`config.mk`:
```
export PLATFORM = ihp-sg13g2
export DESIGN_NAME = led_pattern_driver
export DESIGN_NICKNAME = d
export VERILOG_FILES = /design/src/rtl/led_pattern_driver.sv
export SDC_FILE = /design/constraint.sdc
export NUM_CORES = 1
export LEC_CHECK = 0
export ABC_AREA = 1
export BUFFER_PORTS_ARGS = -buffer_cell sg13g2_buf_2
export CORE_MARGIN = 20
export CORE_UTILIZATION = 45
export CTS_BUF_LIST = sg13g2_buf_16
export DETAILED_ROUTE_END_ITERATION = 12
export HOLD_SLACK_MARGIN = 0.05
export PLACE_DENSITY = 0.74
export SLEW_MARGIN = 20
export SYNTH_ARGS = -nofsm -noshare
export SYNTH_HDL_FRONTEND = slang
export SYNTH_SLANG_ARGS = --single-unit
```
`constraint.sdc`:
```
create_clock -name i_Clk -period 3.4 [get_ports i_Clk]
set_input_delay 0.34 -clock i_Clk [delete_from_list [all_inputs] [get_ports i_Clk]]
set_output_delay 0.34 -clock i_Clk [all_outputs]
set_load 0.02 [all_outputs]
```
`src/rtl/led_pattern_driver.sv`:
```
//==============================================================================
// Module      : led_pattern_driver
// Description : Shows a commanded LED pattern with PWM dimming for a set number
//               of ticks, then pulses o_Done. Abortable, valid/ready accept.
// Revision    : 1.0 - initial release
//==============================================================================
`timescale 1ns/1ps
`default_nettype none

module led_pattern_driver #(
    parameter int NUM_LEDS      = 4,
    parameter int PWM_BITS      = 4,
    parameter int DUR_BITS      = 8,
    parameter int CLKS_PER_TICK = 25000
) (
    input  logic                i_Clk,
    input  logic                i_Rst_L,
    input  logic                i_Valid,
    output logic                o_Ready,
    input  logic [NUM_LEDS-1:0] i_Pattern,
    input  logic [PWM_BITS-1:0] i_Bright,
    input  logic [DUR_BITS-1:0] i_Duration,
    input  logic                i_Abort,
    output logic [NUM_LEDS-1:0] o_LED,
    output logic                o_Done
);

    localparam int PRE_W = (CLKS_PER_TICK > 1) ? $clog2(CLKS_PER_TICK) : 1;
    localparam logic [PRE_W-1:0]    C_PRE_LAST = PRE_W'(CLKS_PER_TICK - 1);
    localparam logic [DUR_BITS-1:0] C_DUR_ONE  = DUR_BITS'(1);

    typedef enum logic [0:0] {
        ST_IDLE = 1'b0,
        ST_SHOW = 1'b1
    } state_t;

    state_t              state_q;
    logic [NUM_LEDS-1:0] pattern_q;
    logic [PWM_BITS-1:0] bright_q;
    logic [DUR_BITS-1:0] dur_q;
    logic [PRE_W-1:0]    pre_q;
    logic [PWM_BITS-1:0] pwm_q;
    logic [NUM_LEDS-1:0] led_q;
    logic                done_q;

    logic                lit_new_d;
    logic                lit_cur_d;
    logic [NUM_LEDS-1:0] led_cur_d;

    // LED register is loaded from the next-state view so the pins light on the
    // first SHOW cycle and go dark on the same edge that leaves SHOW.
    always_comb begin
        lit_new_d = (i_Bright == '1) || (pwm_q < i_Bright);
        lit_cur_d = (bright_q == '1) || (pwm_q < bright_q);
        led_cur_d = pattern_q & {NUM_LEDS{lit_cur_d}};
    end

    always_ff @(posedge i_Clk or negedge i_Rst_L) begin
        if (!i_Rst_L) begin
            state_q   <= ST_IDLE;
            pattern_q <= '0;
            bright_q  <= '0;
            dur_q     <= '0;
            pre_q     <= '0;
            pwm_q     <= '0;
            led_q     <= '0;
            done_q    <= 1'b0;
        end else begin
            pwm_q  <= pwm_q + 1'b1;
            done_q <= 1'b0;
            case (state_q)
                ST_IDLE: begin
                    led_q <= '0;
                    if (i_Valid) begin
                        pattern_q <= i_Pattern;
                        bright_q  <= i_Bright;
                        dur_q     <= i_Duration;
                        pre_q     <= '0;
                        if (i_Duration != '0) begin
                            state_q <= ST_SHOW;
                            led_q   <= i_Pattern & {NUM_LEDS{lit_new_d}};
                        end else begin
                            done_q  <= 1'b1;
                        end
                    end
                end
                ST_SHOW: begin
                    if (i_Abort) begin
                        state_q <= ST_IDLE;
                        led_q   <= '0;
                    end else if (pre_q == C_PRE_LAST) begin
                        pre_q <= '0;
                        if (dur_q == C_DUR_ONE) begin
                            state_q <= ST_IDLE;
                            led_q   <= '0;
                            done_q  <= 1'b1;
                        end else begin
                            dur_q <= dur_q - 1'b1;
                            led_q <= led_cur_d;
                        end
                    end else begin
                        pre_q <= pre_q + 1'b1;
                        led_q <= led_cur_d;
                    end
                end
                default: begin
                    state_q <= ST_IDLE;
                    led_q   <= '0;
                end
            endcase
        end
    end

    assign o_Ready = (state_q == ST_IDLE);
    assign o_LED   = led_q;
    assign o_Done  = done_q;

endmodule

`default_nettype wire

```
==> results of run 1 <==
-- critical path: cells and delay by family (launching register included) --
kind	cells	cell delay, ps
buffers and inverters	3	410
AO/OA/AOI/OAI	1	70
AND/OR/NAND/NOR	6	630
flip-flops	1	200
-- metal layers --
layer | share of wire (%) | wire, um | vias to the layer above | global-route usage [%]
Metal5 | 0.20 | 13 | - | 0
Metal4 | 1.3 | 86 | 2 | 0
Metal3 | 45 | 2890 | 26 | 8.46
Metal2 | 54 | 3500 | 834 | 13.8
Metal1 | - | - | 973 | -
-- logic make-up after synthesis --
group | synth area share (%)
compound gates | 11.2
xor+xnor | 2.24
buf+inv | 6.71
flops | 51.6
mux | 1.86
simple gates | 26.3
-- final timing paths --
kind,to,slack (ps),cells after the start
max,dur_q[2],1970,10
min,pwm_q[0],260,1
max reg2reg,dur_q[2],1970,10
min reg2reg,pwm_q[0],260,1
max in group asynchronous,pre_q[14],2350,4
min in group asynchronous,o_LED[0],410,1
-- cell usage after synthesis (5+ instances only) --
cell type,number
sg13g2_a21oi_1,17
sg13g2_dfrbpq_1,41
sg13g2_inv_1,34
sg13g2_nand2_1,38
sg13g2_nand2b_1,5
sg13g2_nand3_1,16
sg13g2_nor2_1,30
sg13g2_nor3_1,7
sg13g2_o21ai_1,26
sg13g2_xnor2_1,5
-- metrics by stage --
| stage | area, um^2 | setup slack (ps) | instances |
|---|---|---|---|
| final | 4600 | 1970 | 308 |
| after global placement | 4160 | 1940 | 292 |
| after global routing | 4600 | 1820 | 308 |
| after floorplan | 3890 | 2280 | 259 |
| after detailed placement | 4160 | 1850 | 292 |
| after CTS | 4600 | 1980 | 308 |
-- flip-flops by register name, summed over array words and instances (netlist names) --
register and flops:
state_q 1, dur_q 8, pattern_q 4, bright_q 4
o_LED 4, pwm_q 4, o_Done 1, pre_q 15
-- power by group through the flow --
stage | Sequential (mW) | Clock [mW] | Combinational (mW)
6_report | 0.813 | 0.546 | 0.193
3_3_place_gp | 0.815 | 0 | 0.183
4_1_cts | 0.814 | 0.552 | 0.193
2_1_floorplan | 0.811 | 0 | 0.136
3_5_place_dp | 0.817 | 0 | 0.192
5_1_grt | 0.821 | 0.570 | 0.218
-- final cells by class --
| type | instances | share of cell area, % |
|---|---|---|
| multi-input combinational | 176 | 35.2 |
| sequential | 41 | 43.6 |
| clock buffer | 9 | 8.87 |
| inverter | 38 | 4.65 |
| timing repair buffer | 37 | 6.82 |
| clock inverter | 7 | 0.827 |
==> Flow_metrics.wiki, run 1 <==
{| class="wikitable"
! Metric !! Value
|-
| Ys Warns || 1
|-
| Number of buffer cells added on primary ports || 25
|-
| Initial DRT Pass Iterations || 4
|-
| Cell at the root of the clock tree || sg13g2_buf_16
|-
| Top-area cell type share of the netlist area || 51.6%
|-
| Summed negative setup slack over all endpoints || 0 ps
|-
| Max Clock Freq || 699 MHz
|-
| Final hold slack || 255 ps
|-
| Flops & latches, synth || 41
|-
| Top cell type by total area after synthesis || sg13g2_dfrbpq_1
|-
| Count of final setup violators || 0
|-
| Number of DRC violations after detailed-routing iteration 0 || 76
|-
| Crit Reg-Reg Startpoint || pre_q[13]
|-
| Cells resized by post-CTS repair || 0
|-
| Hold Path Class || register to register
|-
| Storage element area || 2010 um^2
|-
| Worst-Skew Late Latency || 160 ps
|-
| Net switching power || 0.315 mW
|-
| FP Rows || 23
|-
| Area of combinational cells with multiple inputs || 1620 um^2
|-
| Maximum clock path buffer count || 2
|-
| Antenna violations before repair || 0
|-
| Hold buffer count at CTS || 0
|-
| Dominant register cell in the synthesized netlist || sg13g2_dfrbpq_1
|-
| Worst path cell trace || inv_2 -> nor2_1 -> nand3_1 -> nor4_2 -> nor2_2 -> nor3_2 -> buf_1 -> buf_1 -> nor2_1 -> a21oi_1
|-
| Clock tree from TritonCTS || done
|-
| Pin count of the biggest net entering global routing || 9
|-
| Starting density of the core || 48.3%
|-
| DR WL/cell || 21.1 um
|-
| IR drop worst, VDD || 3.51 mV
|-
| Power share of the clock group || 35.2%
|-
| Number of primary I/O pins || 26
|-
| Worst-case headroom to the max-slew limit || 89.3%
|-
| Max-cap viol count || 0
|-
| Clock sinks || 41
|-
| Total Wirelength || 6.49 mm
|-
| Static power due to leakage || 240 nW
|-
| Total via count after detailed routing || 1,835
|-
| Setup clock skew after layout || 2.09 ps
|-
| Share of post-route cells with drive strength above 1 || 15.6%
|-
| Final Core Density || 57.2%
|-
| Count of nets left with antenna violations after detail routing || 0
|-
| H-Tree Level Count || 3
|-
| Worst EP required || 3430 ps
|-
| Area growth from synthesis to layout || 18.3%
|-
| Result of the run || complete, no violations
|-
| Synthesized netlist cell count || 259
|-
| Ratio of final minimum period to clock period || 42.0%
|-
| Die X-Extent || 133 um
|-
| Antenna diodes || 0
|-
| Final Power || 1.55 mW
|-
| Worst-path fanout max || 8
|-
| Fin nets || 323
|-
| Critical path endpoint category || register
|-
| Flop pwr share || 52.4%
|-
| Classification of the worst setup path || register to register
|-
| Global-route wire length before repair || 10.7 mm
|-
| Sequential-to-total area share from yosys stat || 51.6%
|-
| Cell variety after synth || 27
|-
| Unrepaired setup endpoints after global routing || false
|-
| Type of element launching the critical path || register
|-
| Origin of the worst min-delay path || pwm_q[0]
|-
| Critical Path Start || pre_q[13]
|-
| Detailed placement HPWL || 5.15 mm
|-
| Clock transition time at the flip-flop clock pins of the worst setup and hold paths || 20 ps
|-
| Final hold vios || 0
|-
| DIE AREA || 17,700 um^2
|-
| Mean cell area of the mapped netlist || 15.0 um^2
|-
| Final critical-path required period || 1430 ps
|-
| Die height || 133 um
|-
| Filler cell count || 455
|-
| Power density cells || 337 nW/um^2
|-
| Number of max-slew violations in the final report || 0
|-
| Top cells by area in the synthesized netlist || sg13g2_dfrbpq_1 (52%), sg13g2_nand2_1 (7.1%), sg13g2_o21ai_1 (6.1%)
|-
| Slowest cell on crit path || sg13g2_nor4_2
|-
| Data arrival time of the worst path || 1460 ps
|-
| Post-synthesis instance area || 3890 um^2
|-
| Vias in the first global route || 1,772
|-
| CP max stage delay || 210 ps
|-
| Number of buffers created by CTS || 9
|-
| Commonest non-fill, non-tap cells in the layout || sg13g2_inv_1 (41), sg13g2_dfrbpq_1 (41), sg13g2_nand2_1 (38), sg13g2_nor2_1 (30), sg13g2_o21ai_1 (26)
|-
| Vias per cell || 5.96
|-
| Pins over their fanout limit || 0
|-
| Post-CTS Setup Repair Bufs || 0
|-
| Gp weighted congestion || 0.498
|-
| Internal power || 1.24 mW
|-
| Syn Nets || 279
|-
| Count of inserted tapcells || 0
|-
| Slew of the pin with the lowest slew margin || 269 ps
|-
| Gate power share || 12.4%
|-
| DRC viols || 0
|-
| Core region area || 8050 um^2
|-
| Global-route usage over all layers || 5.40%
|-
| Net switching fraction of the power || 20.3%
|-
| Remaining Overflow, GRT || 0
|}
Note: power is estimated with default switching activity, not from simulation.
==> run 2, diff against run 1 <==
==> constraint.sdc (replaced) <==
create_clock -name i_Clk -period 1.41 [get_ports i_Clk]
set_input_delay 0.141 -clock i_Clk [delete_from_list [all_inputs] [get_ports i_Clk]]
set_output_delay 0.141 -clock i_Clk [all_outputs]
set_load 0.02 [all_outputs]
==> run 2 against run 1 <==
Critical path depth is 2 lower; sequential share of layout area fell by 0.37 points; cell count grew 1.6%; largest power group unchanged; register-to-register slack got worse by 1800 ps; routed wire length fell by 1.9%; count of clock-buffer cells in the layout unchanged; core utilization is 0.50 points higher; maximum frequency increased by 13%.
==> Flow_metrics.wiki, run 2 (synthesis gave the netlist of run 1 again) <==
{| class="wikitable"
! Metric !! Value
|-
| Internal power || 2.99 mW (was 1.24 mW)
|-
| Classification of the worst setup path || register to register (unchanged)
|-
| Worst-case headroom to the max-slew limit || 87.5% (was 89.3%)
|-
| Vias per cell || 5.80 (was 5.96)
|-
| Pins over their fanout limit || 0 (unchanged)
|-
| Number of primary I/O pins || 26 (unchanged)
|-
| Clock transition time at the flip-flop clock pins of the worst setup and hold paths || 20 ps (about the same)
|-
| Count of inserted tapcells || 0 (unchanged)
|-
| Final hold vios || 0 (unchanged)
|-
| Antenna diodes || 0 (unchanged)
|-
| FP Rows || 23 (unchanged)
|-
| DRC viols || 0 (unchanged)
|-
| Vias in the first global route || 1,914 (was 1,772)
|-
| DR WL/cell || 20.3 um (was 21.1 um)
|-
| Antenna violations before repair || 0 (unchanged)
|-
| Starting density of the core || 48.3% (unchanged)
|-
| Global-route wire length before repair || 10.7 mm (unchanged)
|-
| Worst EP required || 1450 ps (was 3430 ps)
|-
| Initial DRT Pass Iterations || 4 (unchanged)
|-
| Data arrival time of the worst path || 1310 ps (was 1460 ps)
|-
| Final critical-path required period || 1270 ps (was 1430 ps)
|-
| Total Wirelength || 6.36 mm (was 6.49 mm)
|-
| Core region area || 8050 um^2 (unchanged)
|-
| Gp weighted congestion || 0.500 (was 0.498)
|-
| Unrepaired setup endpoints after global routing || false (unchanged)
|-
| Critical path endpoint category || register (unchanged)
|-
| Number of max-slew violations in the final report || 0 (unchanged)
|-
| Clock sinks || 41 (unchanged)
|-
| Register name with the most flops || pre_q (unchanged)
|-
| DIE AREA || 17,700 um^2 (unchanged)
|-
| Final standard cell count with taps included and fillers excluded || 313 (was 308)
|-
| Die X-Extent || 133 um (unchanged)
|-
| Share of post-route cells with drive strength above 1 || 16.0% (was 15.6%)
|-
| Total via count after detailed routing || 1,815 (was 1,835)
|-
| Net switching power || 0.755 mW (was 0.315 mW)
|-
| Post-CTS Setup Repair Bufs || 0 (unchanged)
|-
| Hold Path Class || input pin to register (was register to register)
|-
| Global-route usage over all layers || 5.40% (unchanged)
|-
| Static power due to leakage || 238 nW (was 240 nW)
|-
| Worst-Skew Late Latency || 160 ps (about the same)
|-
| Min setup slack post-route || 141 ps (was 1970 ps)
|-
| Post-placement cell count || 297 (was 292)
|-
| IR drop worst, VDD || 8.13 mV (was 3.51 mV)
|-
| Commonest non-fill, non-tap cells in the layout || sg13g2_inv_1 (41), sg13g2_dfrbpq_1 (41), sg13g2_nand2_1 (38), sg13g2_nor2_1 (30), sg13g2_buf_2 (27) (was sg13g2_inv_1 (41), sg13g2_dfrbpq_1 (41), sg13g2_nand2_1 (38), sg13g2_nor2_1 (30), sg13g2_o21ai_1 (26))
|-
| Net switching fraction of the power || 20.2% (was 20.3%)
|-
| Maximum clock path buffer count || 2 (unchanged)
|-
| Slew of the pin with the lowest slew margin || 312 ps (was 269 ps)
|-
| Final Power || 3.74 mW (was 1.55 mW)
|-
| Worst-path fanout max || 5 (was 8)
|-
| Remaining Overflow, GRT || 0 (unchanged)
|-
| Worst path cell trace || inv_1 -> nor3_2 -> nand4_1 -> nor3_2 -> nand3_1 -> nand2b_1 -> nand3_1 -> nand2_1 (was inv_2 -> nor2_1 -> nand3_1 -> nor4_2 -> nor2_2 -> nor3_2 -> buf_1 -> buf_1 -> nor2_1 -> a21oi_1)
|-
| Summed negative setup slack over all endpoints || 0 ps (unchanged)
|-
| Slowest cell on crit path || sg13g2_nand4_1 (was sg13g2_nor4_2)
|-
| Number of flip-flops under the largest register name || 15 (unchanged)
|-
| Die height || 133 um (unchanged)
|-
| Number of buffers created by CTS || 9 (unchanged)
|-
| Pin count of the biggest net entering global routing || 9 (unchanged)
|-
| Gate power share || 12.2% (was 12.4%)
|-
| Setup clock skew after layout || 2.11 ps (was 2.09 ps)
|-
| Ratio of final minimum period to clock period || 90.0% (was 42.0%)
|-
| Number of buffer cells added on primary ports || 25 (unchanged)
|-
| Clock tree from TritonCTS || done (unchanged)
|-
| Area growth from synthesis to layout || 19.3% (was 18.3%)
|-
| Flop pwr share || 52.4% (about the same)
|-
| CP max stage delay || 240 ps (was 210 ps)
|-
| Count of final setup violators || 0 (unchanged)
|-
| Count of nets left with antenna violations after detail routing || 0 (unchanged)
|-
| Registers with the most flip-flops || pre_q (15), dur_q (8) (unchanged)
|-
| Number of DRC violations after detailed-routing iteration 0 || 34 (was 76)
|-
| Type of element launching the critical path || register (unchanged)
|-
| Cell at the root of the clock tree || sg13g2_buf_16 (unchanged)
|-
| Result of the run || complete, no violations (unchanged)
|-
| Max Clock Freq || 788 MHz (was 699 MHz)
|-
| Power share of the clock group || 35.4% (was 35.2%)
|-
| Minimum setup slack after placement || 167 ps (was 1850 ps)
|-
| Power density cells || 806 nW/um^2 (was 337 nW/um^2)
|-
| Max-cap viol count || 0 (unchanged)
|-
| H-Tree Level Count || 3 (unchanged)
|-
| Fin nets || 328 (was 323)
|-
| Detailed placement HPWL || 4.97 mm (was 5.15 mm)
|}
-- run 2: stage by stage --
stage | instance area, um^2 | hold WS [ps] | util [%]
final | 4640 | 160 | 57.7
after global routing | 4640 | 152 | 57.7
after CTS | 4640 | 146 | 57.6
after detailed placement | 4200 | 257 | 52.1
after global placement | 4200 | 245 | 52.1
after floorplan | 3890 | 235 | -
-- run 2: power by group through the flow --
stage,logic (mW),registers (mW),clock network (mW)
2_1_floorplan,0.328,1.95,0
3_3_place_gp,0.442,1.97,0
3_5_place_dp,0.457,1.97,0
4_1_cts,0.457,1.96,1.35
5_1_grt,0.526,1.98,1.39
6_report,0.458,1.96,1.32
-- run 2: area by class of cell --
cell class              instances  area (um^2)
multi-input cells             176         1620
repair buffers                 42          354
fillers                       452         3410
flip-flops and latches         41         2010
inverters                      38          214
clock inverters                 7         38.1
clock buffers                   9          408
-- run 2: what timing repair did --
item	in CTS	in global routing
hold buffers	0	0
endpoints found under the setup margin	0	1
gates resized for setup	0	1
-- run 2: routing by layer --
| layer | vias up | global-route usage (%) | wire length, um |
|---|---|---|---|
| Metal5 | - | 0 | 0 |
| Metal1 | 984 | - | - |
| Metal2 | 817 | 13.7 | 3470 |
| Metal3 | 14 | 8.56 | 2850 |
| Metal4 | 0 | 0 | 46 |
-- run 2: worst max-delay path, delay by kind of cell, from the launching register on --
| kind | cells | cell delay (ps) |
|---|---|---|
| buf+inv | 1 | 70 |
| flops | 1 | 200 |
| simple gates | 7 | 880 |
-- run 2: worst paths after layout --
check	start	end	slack (ps)	depth (start not counted)
setup / recovery	pre_q[5]	pre_q[14]	140	8
hold / removal	i_Pattern[1]	o_LED[1]	160	3
max in group asynchronous	i_Rst_L	pre_q[11]	800	3
hold reg to reg	pwm_q[0]	pwm_q[0]	260	1
setup reg to reg	pre_q[5]	pre_q[14]	140	8
min in group asynchronous	i_Rst_L	pwm_q[3]	200	1
